===== config.mk =====
export PLATFORM = ihp-sg13g2
export DESIGN_NAME = rf_write_arbiter_flat
export DESIGN_NICKNAME = d
export VERILOG_FILES = /design/src/rtl/rf_write_arbiter_pkg.sv /design/src/rtl/rf_write_arbiter_if.sv /design/src/rtl/rf_wb_pend_queue.sv /design/src/rtl/rf_write_arbiter.sv /design/src/flat_wrapper.sv
export SDC_FILE = /design/constraint.sdc
export NUM_CORES = 1
export LEC_CHECK = 0
export BUFFER_PORTS_ARGS = -buffer_cell sg13g2_buf_2
export CAP_MARGIN = 20
export CORE_MARGIN = 25
export CORE_UTILIZATION = 32
export DETAILED_ROUTE_END_ITERATION = 8
export GPL_TIMING_DRIVEN = 0
export PLACE_DENSITY_LB_ADDON = 0.25
export SYNTH_ARGS = -nofsm -noshare
export SYNTH_HDL_FRONTEND = slang
export SYNTH_SLANG_ARGS = --single-unit

===== constraint.sdc =====
create_clock -name clk -period 1.59 [get_ports clk]
set_input_delay 0.0795 -clock clk [delete_from_list [all_inputs] [get_ports clk]]
set_output_delay 0.0795 -clock clk [all_outputs]
set_load 0.02 [all_outputs]

===== src/rtl/rf_write_arbiter_pkg.sv =====
// rf_write_arbiter_pkg: shared types and defaults for the register-file write arbiter
package rf_write_arbiter_pkg;
  localparam int DEF_DEPTH = 4;
  localparam int DEF_MAX_WAIT = 8;
  localparam int PKG_DATA_W = 32;
  localparam int PKG_ADDR_W = 5;
  typedef struct packed {
    logic                  valid;
    logic [PKG_ADDR_W-1:0] addr;
    logic [PKG_DATA_W-1:0] data;
  } pend_entry_t;
  typedef enum logic [1:0] {GNT_NONE, GNT_WB, GNT_Q, GNT_SKIP} gnt_src_e;
endpackage


===== src/rtl/rf_write_arbiter_if.sv =====
// rf_write_arbiter_if: writeback, MDU, decode-lookup and register-file write signals
interface rf_write_arbiter_if #(
  parameter int ADDR_W = 5,
  parameter int DATA_W = 32,
  parameter int DEPTH = 4,
  localparam int CNT_W = $clog2(DEPTH) + 1
);
  logic              wb_wen;
  logic [ADDR_W-1:0] wb_regsrc;
  logic [DATA_W-1:0] wb_regwdata;
  logic              mdu_valid;
  logic              mdu_ready;
  logic [ADDR_W-1:0] mdu_waddr;
  logic [DATA_W-1:0] mdu_wdata;
  logic              pipe_stall;
  logic [ADDR_W-1:0] rd_addr0;
  logic [ADDR_W-1:0] rd_addr1;
  logic              rd_pend0;
  logic              rd_pend1;
  logic              rf_wen;
  logic [ADDR_W-1:0] rf_waddr;
  logic [DATA_W-1:0] rf_wdata;
  logic [CNT_W-1:0]  pend_count;
  modport master (
    output wb_wen, wb_regsrc, wb_regwdata, mdu_valid, mdu_waddr, mdu_wdata, rd_addr0, rd_addr1,
    input  mdu_ready, pipe_stall, rd_pend0, rd_pend1, rf_wen, rf_waddr, rf_wdata, pend_count
  );
  modport slave (
    input  wb_wen, wb_regsrc, wb_regwdata, mdu_valid, mdu_waddr, mdu_wdata, rd_addr0, rd_addr1,
    output mdu_ready, pipe_stall, rd_pend0, rd_pend1, rf_wen, rf_waddr, rf_wdata, pend_count
  );
endinterface


===== src/rtl/rf_wb_pend_queue.sv =====
// rf_wb_pend_queue: circular buffer of pending MDU writes with kill-by-address and lookup
module rf_wb_pend_queue
  import rf_write_arbiter_pkg::*;
#(
  parameter int DEPTH = DEF_DEPTH,
  localparam int PW = $clog2(DEPTH),
  localparam int CW = PW + 1
) (
  input  logic                  clk,
  input  logic                  reset,
  input  logic                  i_push,
  input  pend_entry_t           i_push_entry,
  input  logic                  i_pop,
  input  logic                  i_kill,
  input  logic [PKG_ADDR_W-1:0] i_kill_addr,
  input  logic [PKG_ADDR_W-1:0] i_rd_addr0,
  input  logic [PKG_ADDR_W-1:0] i_rd_addr1,
  output pend_entry_t           o_head,
  output logic [CW-1:0]         o_count,
  output logic                  o_hit0,
  output logic                  o_hit1
);
  pend_entry_t   r_mem [DEPTH];
  logic [PW-1:0] r_rd_ptr;
  logic [PW-1:0] r_wr_ptr;
  logic [CW-1:0] r_count;
  // Freed slots drop valid so the lookup can scan every slot without occupancy masks.
  always_ff @(posedge clk)
    if (reset) begin
      for (int i = 0; i < DEPTH; i++) r_mem[i].valid <= 1'b0;
      r_rd_ptr <= '0;
      r_wr_ptr <= '0;
      r_count  <= '0;
    end else begin
      for (int i = 0; i < DEPTH; i++)
        if (i_kill && r_mem[i].addr == i_kill_addr) r_mem[i].valid <= 1'b0;
      if (i_pop) begin
        r_mem[r_rd_ptr].valid <= 1'b0;
        r_rd_ptr <= r_rd_ptr + 1'b1;
      end
      if (i_push) begin
        r_mem[r_wr_ptr] <= i_push_entry;
        r_wr_ptr <= r_wr_ptr + 1'b1;
      end
      r_count <= r_count + CW'(i_push) - CW'(i_pop);
    end
  always_comb begin
    o_hit0 = 1'b0;
    o_hit1 = 1'b0;
    for (int i = 0; i < DEPTH; i++) begin
      o_hit0 = o_hit0 | (r_mem[i].valid && r_mem[i].addr == i_rd_addr0);
      o_hit1 = o_hit1 | (r_mem[i].valid && r_mem[i].addr == i_rd_addr1);
    end
  end
  assign o_head = r_mem[r_rd_ptr];
  assign o_count = r_count;
endmodule


===== src/rtl/rf_write_arbiter.sv =====
// rf_write_arbiter: shares the RF write port between writeback and buffered MDU results
module rf_write_arbiter
  import rf_write_arbiter_pkg::*;
#(
  parameter int DEPTH = DEF_DEPTH,
  parameter int MAX_WAIT = DEF_MAX_WAIT,
  parameter int DATA_W = PKG_DATA_W,
  parameter int ADDR_W = PKG_ADDR_W,
  localparam int CW = $clog2(DEPTH) + 1,
  localparam int WW = $clog2(MAX_WAIT + 1)
) (
  input logic               clk,
  input logic               reset,
  rf_write_arbiter_if.slave bus
);
  pend_entry_t       w_head;
  pend_entry_t       w_push_entry;
  gnt_src_e          w_gnt;
  gnt_src_e          w_head_gnt;
  logic [CW-1:0]     w_count;
  logic              w_empty;
  logic              w_push;
  logic              w_pop;
  logic              w_wb_req;
  logic              w_hit0;
  logic              w_hit1;
  logic [WW-1:0]     r_wait;
  logic              r_rf_wen;
  logic              r_from_q;
  logic [ADDR_W-1:0] r_rf_waddr;
  logic [DATA_W-1:0] r_rf_wdata;
  assign w_empty = w_count == '0;
  assign bus.mdu_ready = w_count < CW'(DEPTH);
  assign bus.pipe_stall = !w_empty && r_wait == WW'(MAX_WAIT);
  assign w_wb_req = bus.wb_wen && bus.wb_regsrc != '0;
  assign w_push = bus.mdu_valid && bus.mdu_ready && bus.mdu_waddr != '0;
  assign w_push_entry = '{valid: 1'b1, addr: bus.mdu_waddr, data: bus.mdu_wdata};
  always_comb begin
    w_head_gnt = w_head.valid ? GNT_Q : GNT_SKIP;
    w_gnt = bus.pipe_stall ? w_head_gnt : w_wb_req ? GNT_WB : !w_empty ? w_head_gnt : GNT_NONE;
  end
  assign w_pop = w_gnt == GNT_Q || w_gnt == GNT_SKIP;
  rf_wb_pend_queue #(.DEPTH(DEPTH)) u_queue (
    .clk          (clk),
    .reset        (reset),
    .i_push       (w_push),
    .i_push_entry (w_push_entry),
    .i_pop        (w_pop),
    .i_kill       (w_gnt == GNT_WB),
    .i_kill_addr  (bus.wb_regsrc),
    .i_rd_addr0   (bus.rd_addr0),
    .i_rd_addr1   (bus.rd_addr1),
    .o_head       (w_head),
    .o_count      (w_count),
    .o_hit0       (w_hit0),
    .o_hit1       (w_hit1)
  );
  always_ff @(posedge clk)
    if (reset) begin
      r_wait     <= '0;
      r_rf_wen   <= 1'b0;
      r_from_q   <= 1'b0;
      r_rf_waddr <= '0;
      r_rf_wdata <= '0;
    end else begin
      r_wait   <= (w_empty || w_pop) ? '0 : (r_wait == WW'(MAX_WAIT)) ? r_wait : r_wait + 1'b1;
      r_rf_wen <= w_gnt == GNT_WB || w_gnt == GNT_Q;
      r_from_q <= w_gnt == GNT_Q;
      if (w_gnt == GNT_WB) begin
        r_rf_waddr <= bus.wb_regsrc;
        r_rf_wdata <= bus.wb_regwdata;
      end else if (w_gnt == GNT_Q) begin
        r_rf_waddr <= w_head.addr;
        r_rf_wdata <= w_head.data;
      end
    end
  // A queue-sourced write in flight is still pending until the RF actually holds it.
  assign bus.rd_pend0 = bus.rd_addr0 != '0 && (w_hit0 || (r_from_q && r_rf_waddr == bus.rd_addr0));
  assign bus.rd_pend1 = bus.rd_addr1 != '0 && (w_hit1 || (r_from_q && r_rf_waddr == bus.rd_addr1));
  assign bus.rf_wen = r_rf_wen;
  assign bus.rf_waddr = r_rf_waddr;
  assign bus.rf_wdata = r_rf_wdata;
  assign bus.pend_count = w_count;
endmodule


===== src/flat_wrapper.sv =====
// flat-port wrapper written by rule: the top's interface ports become plain ports
module rf_write_arbiter_flat import rf_write_arbiter_pkg::*;
#(
  parameter int DEPTH = DEF_DEPTH,
  parameter int MAX_WAIT = DEF_MAX_WAIT,
  parameter int DATA_W = PKG_DATA_W,
  parameter int ADDR_W = PKG_ADDR_W,
  localparam int CW = $clog2(DEPTH) + 1,
  localparam int WW = $clog2(MAX_WAIT + 1)
)
  (clk, reset, bus_wb_wen, bus_wb_regsrc, bus_wb_regwdata, bus_mdu_valid, bus_mdu_waddr, bus_mdu_wdata, bus_rd_addr0, bus_rd_addr1, bus_mdu_ready, bus_pipe_stall, bus_rd_pend0, bus_rd_pend1, bus_rf_wen, bus_rf_waddr, bus_rf_wdata, bus_pend_count);
  rf_write_arbiter_if #(.ADDR_W(ADDR_W), .DATA_W(DATA_W), .DEPTH(DEPTH)) bus_i ();
  input logic clk;
  input logic reset;
  input wire logic [$bits(bus_i.wb_wen)-1:0] bus_wb_wen;
  input wire logic [$bits(bus_i.wb_regsrc)-1:0] bus_wb_regsrc;
  input wire logic [$bits(bus_i.wb_regwdata)-1:0] bus_wb_regwdata;
  input wire logic [$bits(bus_i.mdu_valid)-1:0] bus_mdu_valid;
  input wire logic [$bits(bus_i.mdu_waddr)-1:0] bus_mdu_waddr;
  input wire logic [$bits(bus_i.mdu_wdata)-1:0] bus_mdu_wdata;
  input wire logic [$bits(bus_i.rd_addr0)-1:0] bus_rd_addr0;
  input wire logic [$bits(bus_i.rd_addr1)-1:0] bus_rd_addr1;
  output wire logic [$bits(bus_i.mdu_ready)-1:0] bus_mdu_ready;
  output wire logic [$bits(bus_i.pipe_stall)-1:0] bus_pipe_stall;
  output wire logic [$bits(bus_i.rd_pend0)-1:0] bus_rd_pend0;
  output wire logic [$bits(bus_i.rd_pend1)-1:0] bus_rd_pend1;
  output wire logic [$bits(bus_i.rf_wen)-1:0] bus_rf_wen;
  output wire logic [$bits(bus_i.rf_waddr)-1:0] bus_rf_waddr;
  output wire logic [$bits(bus_i.rf_wdata)-1:0] bus_rf_wdata;
  output wire logic [$bits(bus_i.pend_count)-1:0] bus_pend_count;
  assign bus_i.wb_wen = bus_wb_wen;
  assign bus_i.wb_regsrc = bus_wb_regsrc;
  assign bus_i.wb_regwdata = bus_wb_regwdata;
  assign bus_i.mdu_valid = bus_mdu_valid;
  assign bus_i.mdu_waddr = bus_mdu_waddr;
  assign bus_i.mdu_wdata = bus_mdu_wdata;
  assign bus_i.rd_addr0 = bus_rd_addr0;
  assign bus_i.rd_addr1 = bus_rd_addr1;
  assign bus_mdu_ready = bus_i.mdu_ready;
  assign bus_pipe_stall = bus_i.pipe_stall;
  assign bus_rd_pend0 = bus_i.rd_pend0;
  assign bus_rd_pend1 = bus_i.rd_pend1;
  assign bus_rf_wen = bus_i.rf_wen;
  assign bus_rf_waddr = bus_i.rf_waddr;
  assign bus_rf_wdata = bus_i.rf_wdata;
  assign bus_pend_count = bus_i.pend_count;
  rf_write_arbiter #(.DEPTH(DEPTH), .MAX_WAIT(MAX_WAIT), .DATA_W(DATA_W), .ADDR_W(ADDR_W)) u_core (.clk(clk), .reset(reset), .bus(bus_i));
endmodule

==> flow_summary.json, run 1 <==
{
  "endpoint_kind": "flop",
  "grt_usage_pct": 6.70,
  "antenna_found_initial": 0,
  "fin_nets": 1378,
  "initial_core_util_pct": 32.7,
  "die_x_um": 293,
  "die_area_um2": 85700,
  "grt_pass1_wl_mm": 63.9,
  "drt_iter0_markers": 271,
  "grt_overflow_total": 0,
  "status": "finished clean",
  "ys.warnings.count": 1,
  "critPathLaunchType": "flop",
  "final_cells": 1291,
  "diodes": 0,
  "final_hold_viol_count": 0,
  "area_growth_pct": 30.3,
  "cp.arrival_ns": 1.68,
  "clockBufferDepth": 3,
  "gp_congestion": 0.526,
  "antenna_left": 0,
  "die_h_um": 293,
  "fin_area_um2": 24500,
  "synthTopCellsByCount": "dfrbpq_1 (204), mux2_1 (149), a21oi_1 (75)",
  "taps": 0,
  "worst_slew_pin_slew_ns": 0.303,
  "finalMaxSlewViolations": 0,
  "setup_slack_ns": 0.0865,
  "period_needed_ns": 1.50,
  "pwr_density_cell_nw_per_um2": 655,
  "grt_max_degree": 9,
  "place_inst": 1189,
  "clk_pin_slew_worst_paths_ns": 0.03,
  "fill_cells": 3375,
  "clk_latency_ns": 0.30,
  "grt_pass1_vias": 8034,
  "synth.area.top_cells": "dfrbpq_1 (53%), mux2_1 (14%), mux4_1 (7.7%), xor2_1 (4.6%), a21oi_1 (3.6%)",
  "vdd_drop_max_uv": 8990,
  "avgSynthCellArea_um2": 22.9,
  "ys.flop_type": "dfrbpq_1",
  "fin_crit_sh_pct": 94.6,
  "synth_top_area_cell": "dfrbpq_1",
  "post-route-drc-count": 0,
  "critPathKind": "flop to flop",
  "place_area_um2": 21700,
  "cap_viol_max_count": 0,
  "clockRootBuffer": "buf_8",
  "fin_skew_ns": 0.00879,
  "dp_hpwl_mm": 34.3,
  "pre_cts_slack_ns": -0.645,
  "synth.most_common_cell": "dfrbpq_1",
  "cts_made_buffers": 31,
  "maxSlewHeadroom_pct": 87.9,
  "setup-violations-final": 0,
  "clock_sinks": 204,
  "via_per_inst": 5.59,
  "ios": 133,
  "ys_seq_area_share_pct": 53.0,
  "netlist.area_leader.share_pct": 53.0,
  "fin_util_pct": 42.6,
  "core_um2": 57600,
  "synth_cells": 824,
  "cts_tree": "done",
  "drv_fanout": 0,
  "cts_max_level": 2,
  "rows": 63,
  "layout-drive-gt1-share_pct": 19.7,
  "cp_data_required_time_ns": 1.77,
  "crit_fanout": 8,
  "grt_setup_unrepaired": "true",
  "wl_per_cell_um": 34.4,
  "ys_ff_latch": 204,
  "total_leakage_power_nw": 2250,
  "finalWirelength_mm": 44.4,
  "synthDistinctLibCells": 35,
  "dr.pass1.iters": 4,
  "io_buffer_count": 116,
  "syn-cell-area_um2": 18800,
  "vias": 7223,
  "timing.fmax_mhz": 665,
  "hold_path_class": "input port to flop"
}
[per-layer routing]
metal / global-route usage [%] / routed length (um) / vias to the layer above
Metal4: 0.176 / 444 / 0
Metal3: 11.1 / 20300 / 50
Metal1: - / - / 3853
Metal2: 16.0 / 23700 / 3320
Metal5: 0 / 0 / -
[state kept, by name, summed over array words and instances (netlist names), named ones only]
signal / cells
u_core.bus.rf_wen: 1
u_core.u_queue.r_mem: 152
u_core.bus.rf_waddr: 5
u_core.u_queue.r_rd_ptr: 2
u_core.u_queue.o_count: 3
u_core.bus.rf_wdata: 32
u_core.r_wait: 4
u_core.r_from_q: 1
u_core.u_queue.r_wr_ptr: 2
[what timing repair did]
action / CTS / global route
pin swaps: 1 / 1
setup buffers: 1 / 0
resized for setup: 54 / 27
endpoints found under the setup margin: 114 / 90
gates cloned: 0 / 0
hold buffers: 66 / 4
hold endpoints to repair: 161 / 2
[critical path, cell delays in order (launching register included)]
cell and delay [ns]:
dfrbpq_2 0.21, nand2b_1 0.09, a21o_1 0.11, buf_4 0.09, nor2_1 0.08, and3_1 0.14, buf_2 0.09, buf_4 0.10
buf_1 0.26, mux2_1 0.22
[cell families (layout without fill, tap and decap cells)]
family / count (synthesis) / count (layout) / synth area share [%]
AO/OA/AOI/OAI: 128 / 128 / 6.35
flip-flops: 204 / 204 / 53.0
XOR/XNOR: 78 / 78 / 6.01
AND/OR/NAND/NOR: 125 / 125 / 5.92
buffers and inverters: 100 / 364 / 6.52
other: 1 / 204 / 0.0385
multiplexers: 188 / 188 / 22.1
[path summary, 6_finish.rpt]
check                                    from  slack [ns]  cells past startpoint                           to
setup / recovery    u_core.u_queue.o_count[2]        0.09                      9  u_core.u_queue.r_mem[3][13]
hold reg to reg   u_core.u_queue.r_mem[3][23]        0.32                      1  u_core.u_queue.r_mem[3][23]
hold / removal               bus_mdu_waddr[4]        0.03                      2  u_core.u_queue.r_mem[2][36]
setup reg to reg    u_core.u_queue.o_count[2]        0.09                      9  u_core.u_queue.r_mem[3][13]
[power by group]
group          switching, mW  internal [mW]
registers              0.430           8.63
logic                   1.14           1.57
clock network           1.53           2.78
[cells in the final DEF (no fill, tap or decap), drive strengths merged]
| master | Yosys | layout |
|---|---|---|
| dfrbpq | 204 | 204 |
| and2 | 4 | 4 |
| nor3 | 8 | 8 |
| buf | 88 | 281 |
| xor2 | 60 | 60 |
| tiehi | 1 | 204 |
| mux2 | 150 | 150 |
| o21ai | 43 | 43 |
| a21oi | 76 | 76 |
| dlygate4sd3 | 0 | 70 |
| a22oi | 4 | 4 |
| and3 | 4 | 4 |
| nand2 | 39 | 39 |
| nor2 | 23 | 23 |
| nand3b | 2 | 2 |
| xnor2 | 18 | 18 |
| nor4 | 16 | 16 |
| a21o | 3 | 3 |
| a221oi | 2 | 2 |
| or2 | 2 | 2 |
| nor2b | 4 | 4 |
| mux4 | 38 | 38 |
| nand2b | 2 | 2 |
| nand4 | 3 | 3 |
| nand3 | 18 | 18 |
| inv | 12 | 13 |
[metrics by stage]
step	hold slack [ns]	TNS [ns]	power, mW
2_1_floorplan	0.209	0	10.9
3_3_place_gp	0.291	0	11.6
3_5_place_dp	0.295	-56.62	11.7
4_1_cts	0.00141	0	16.1
5_1_grt	0.000290	-0.00821	16.7
6_report	0.0288	0	16.1
[layout make-up]
class / instances / area (um2) / share of cell area [%]
plain buffers: 85 / 1150 / 4.69
clock buffers: 33 / 1390 / 5.65
multi-input cells: 519 / 7660 / 31.2
tie cells: 204 / 1480 / 6.03
repair buffers: 233 / 2800 / 11.4
inverters: 12 / 65.3 / 0.266
clock inverters: 1 / 10.9 / 0.0443
flip-flops and latches: 204 / 10000 / 40.7
Note: power is estimated with default switching activity, not from simulation.
==> run 2: changes to the inputs <==
--- a/config.mk
+++ b/config.mk
@@ -5,9 +5,10 @@
 export SDC_FILE = /design/constraint.sdc
 export NUM_CORES = 1
 export LEC_CHECK = 0
+export ABC_AREA = 1
 export BUFFER_PORTS_ARGS = -buffer_cell sg13g2_buf_2
 export CAP_MARGIN = 20
-export CORE_MARGIN = 25
+export CORE_MARGIN = 24
 export CORE_UTILIZATION = 32
 export DETAILED_ROUTE_END_ITERATION = 8
 export GPL_TIMING_DRIVEN = 0
==> constraint.sdc (replaced) <==
create_clock -name clk -period 1.8 [get_ports clk]
set_input_delay 0.09 -clock clk [delete_from_list [all_inputs] [get_ports clk]]
set_output_delay 0.09 -clock clk [all_outputs]
set_load 0.02 [all_outputs]
==> run 2 against run 1 <==
Compared with the run above:
- worst setup slack worse by 0.0025 ns
- cell area is 0.21% lower
- worst hold slack worse by 0.0051 ns
- clock skew hardly changed
- total power is 15% lower
- clock-buffer cell count stayed put
- register-to-register slack hardly changed
- global-route usage is 1.3 points higher
- critical path depth is 4 higher
- critical endpoint is now u_core.bus.rf_waddr[2]
- largest power group unchanged
==> flow_summary.json, run 2 <==
{
  "fin_skew_ns": 0.00899,
  "fin_util_pct": 41.1,
  "yosys-mux-area-fraction_pct": 0,
  "worst_slew_pin_slew_ns": 0.343,
  "largest_reg_flops": 152,
  "fin_crit_sh_pct": 95.3,
  "ys.flop_type": "dfrbpq_1",
  "maxSlewHeadroom_pct": 86.3,
  "synth_compound_gate_area_share_pct": 19.2,
  "dp_hpwl_mm": 42.7,
  "io_buffer_count": 117,
  "synth.most_common_cell": "o21ai_1",
  "fin_area_um2": 24500,
  "grt_setup_unrepaired": "false",
  "ys_ff_latch": 204,
  "area_growth_pct": 26.2,
  "wl_per_cell_um": 30.8,
  "crit_fanout": 8,
  "mostFrequentLayoutCell": "o21ai_1",
  "synthTopCellsByCount": "o21ai_1 (242), dfrbpq_1 (204), nand2_1 (174)",
  "grt_pass1_vias": 10100,
  "ios": 133,
  "synth_cells": 1262,
  "layout-drive-gt1-share_pct": 14.6,
  "die_h_um": 294,
  "vdd_drop_max_uv": 10800,
  "fin_nets": 1813,
  "synth_simple_gate_area_share_pct": 16.3,
  "clk_latency_ns": 0.30,
  "total_leakage_power_nw": 2310,
  "die_area_um2": 86600,
  "clockBufferDepth": 3,
  "synth.area.top_cells": "dfrbpq_1 (51%), o21ai_1 (11%), a21oi_1 (7.2%), nand2_1 (6.5%), nand2b_1 (3.2%)",
  "regMostFlops": "u_core.u_queue.r_mem",
  "gp_congestion": 0.505,
  "critPathKind": "flop to flop",
  "antenna_found_initial": 0,
  "dr.pass1.iters": 5,
  "critPathLaunchType": "flop",
  "synth_xor_area_share_pct": 3.44,
  "finalMaxSlewViolations": 0,
  "core_um2": 59600,
  "pwr_density_cell_nw_per_um2": 558,
  "cts_max_level": 2,
  "drv_fanout": 0,
  "grt_usage_pct": 7.96,
  "clockRootBuffer": "buf_8",
  "antenna_left": 0,
  "drt_iter0_markers": 514,
  "taps": 0,
  "clock_sinks": 204,
  "status": "finished clean",
  "rows": 64,
  "hold_path_class": "input port to flop",
  "ys_seq_area_share_pct": 51.5,
  "synth_comb_area_leader": "compound AO/OA/AOI/OAI gates",
  "cap_viol_max_count": 0,
  "grt_overflow_total": 0,
  "diodes": 0,
  "avgSynthCellArea_um2": 15.4,
  "period_needed_ns": 1.72,
  "via_per_inst": 5.64,
  "place_area_um2": 22500,
  "cp.arrival_ns": 1.90,
  "final_hold_viol_count": 0,
  "ys.warnings.count": 1,
  "vias": 9738,
  "synthDistinctLibCells": 31,
  "endpoint_kind": "flop",
  "grt_pass1_wl_mm": 77.2,
  "setup-violations-final": 0,
  "post-route-drc-count": 0,
  "initial_core_util_pct": 32.6,
  "grt_max_degree": 9,
  "netlist.area_leader.share_pct": 51.5,
  "clk_pin_slew_worst_paths_ns": 0.03,
  "syn-cell-area_um2": 19400,
  "final_cell_mix": "o21ai_1 (242), dfrbpq_1 (204), tiehi (204)",
  "die_x_um": 294,
  "cts_tree": "done",
  "cts_made_buffers": 31,
  "timing.fmax_mhz": 583,
  "synth_top_area_cell": "dfrbpq_1",
  "finalWirelength_mm": 53.1,
  "cp_data_required_time_ns": 1.98
}
==> run 2: changes by cell type in the layout (fill, tap and decap cells not counted), sizes merged, moves of 60 or more <==
cell,delta
nand2,+141
inv,+99
nand2b,+66
mux2,-150
buf,+60
o21ai,+199
a21oi,+81
==> run 2: routing by layer <==
| metal | global-route usage, % | vias up | wire length (um) |
|---|---|---|---|
| Metal1 | - | 5057 | - |
| Metal2 | 19.1 | 4493 | 27700 |
| Metal3 | 13.3 | 188 | 24300 |
| Metal4 | 0.0499 | 0 | 1040 |
| Metal5 | 0 | - | 0 |
==> run 2: critical path, stage by stage, from the launching register on <==
cell and delay [ns]:
dfrbpq_1 0.23, nor2_2 0.08, nand2_2 0.11, nand2_2 0.08, nand2_2 0.08, nor2b_2 0.07, buf_8 0.09, buf_16 0.07
buf_4 0.14, buf_2 0.15, buf_4 0.16, a21oi_1 0.08, a21oi_1 0.15, a21oi_1 0.09
==> run 2: logic make-up (layout without fill, tap and decap cells) <==
logic type	after synthesis	after routing
AOI/OAI and AO/OA	407	407
xor gates and xnor gates	46	46
buffers and inverters	223	484
DFF	204	204
other	1	204
and+or+nand+nor	381	381
==> run 2: timing repair <==
| action | 4_1_cts | 5_1_grt |
|---|---|---|
| gates resized for setup | 14 | 14 |
| pin swaps | 0 | 1 |
| hold buffers | 31 | 0 |
| setup buffers | 0 | 1 |
| setup endpoints to repair | 101 | 84 |
| endpoints found under the hold margin | 32 | 0 |
==> run 2: metrics by stage <==
| step | worst slack, ns | hold slack, ns | instances | total power [mW] | setup TNS [ns] |
|---|---|---|---|---|---|
| 3_3_place_gp | 0.342 | 0.259 | 1582 | 9.68 | 0 |
| 4_1_cts | 0.0262 | 0.00220 | 1725 | 13.7 | 0 |
| 5_1_grt | 0.000662 | 0.00211 | 1726 | 14.2 | 0 |
| 6_report | 0.0840 | 0.0237 | 1726 | 13.7 | 0 |
| 2_1_floorplan | 0.641 | 0.220 | 1465 | 9.07 | 0 |
| 3_5_place_dp | -0.336 | 0.269 | 1660 | 9.80 | -10.78 |
==> run 2: where the power goes <==
group | internal (mW) | switching [mW]
clock network | 2.46 | 1.37
logic | 0.895 | 1.26
registers | 7.39 | 0.293
total | 10.7 | 2.92
==> run 2: layout make-up <==
class | instances | area [um2]
multi-input cells | 834 | 7570
inverters | 111 | 617
plain buffers | 112 | 1220
flip-flops and latches | 204 | 9990
clock inverters | 1 | 10.9
tie cells | 204 | 1480
fillers | 3787 | 35100
clock buffers | 33 | 1390
repair buffers | 227 | 2210
==> run 2: worst paths after layout <==
| kind | startpoint | to | slack, ns | cells past startpoint |
|---|---|---|---|---|
| hold / removal | bus_mdu_waddr[3] | u_core.u_queue.r_mem[2][35] | 0.02 | 3 |
| setup reg to reg | u_core.u_queue.o_count[2] | u_core.bus.rf_waddr[2] | 0.08 | 13 |
| hold reg to reg | u_core.r_wait[0] | u_core.r_wait[0] | 0.27 | 1 |
| setup / recovery | u_core.u_queue.o_count[2] | u_core.bus.rf_waddr[2] | 0.08 | 13 |
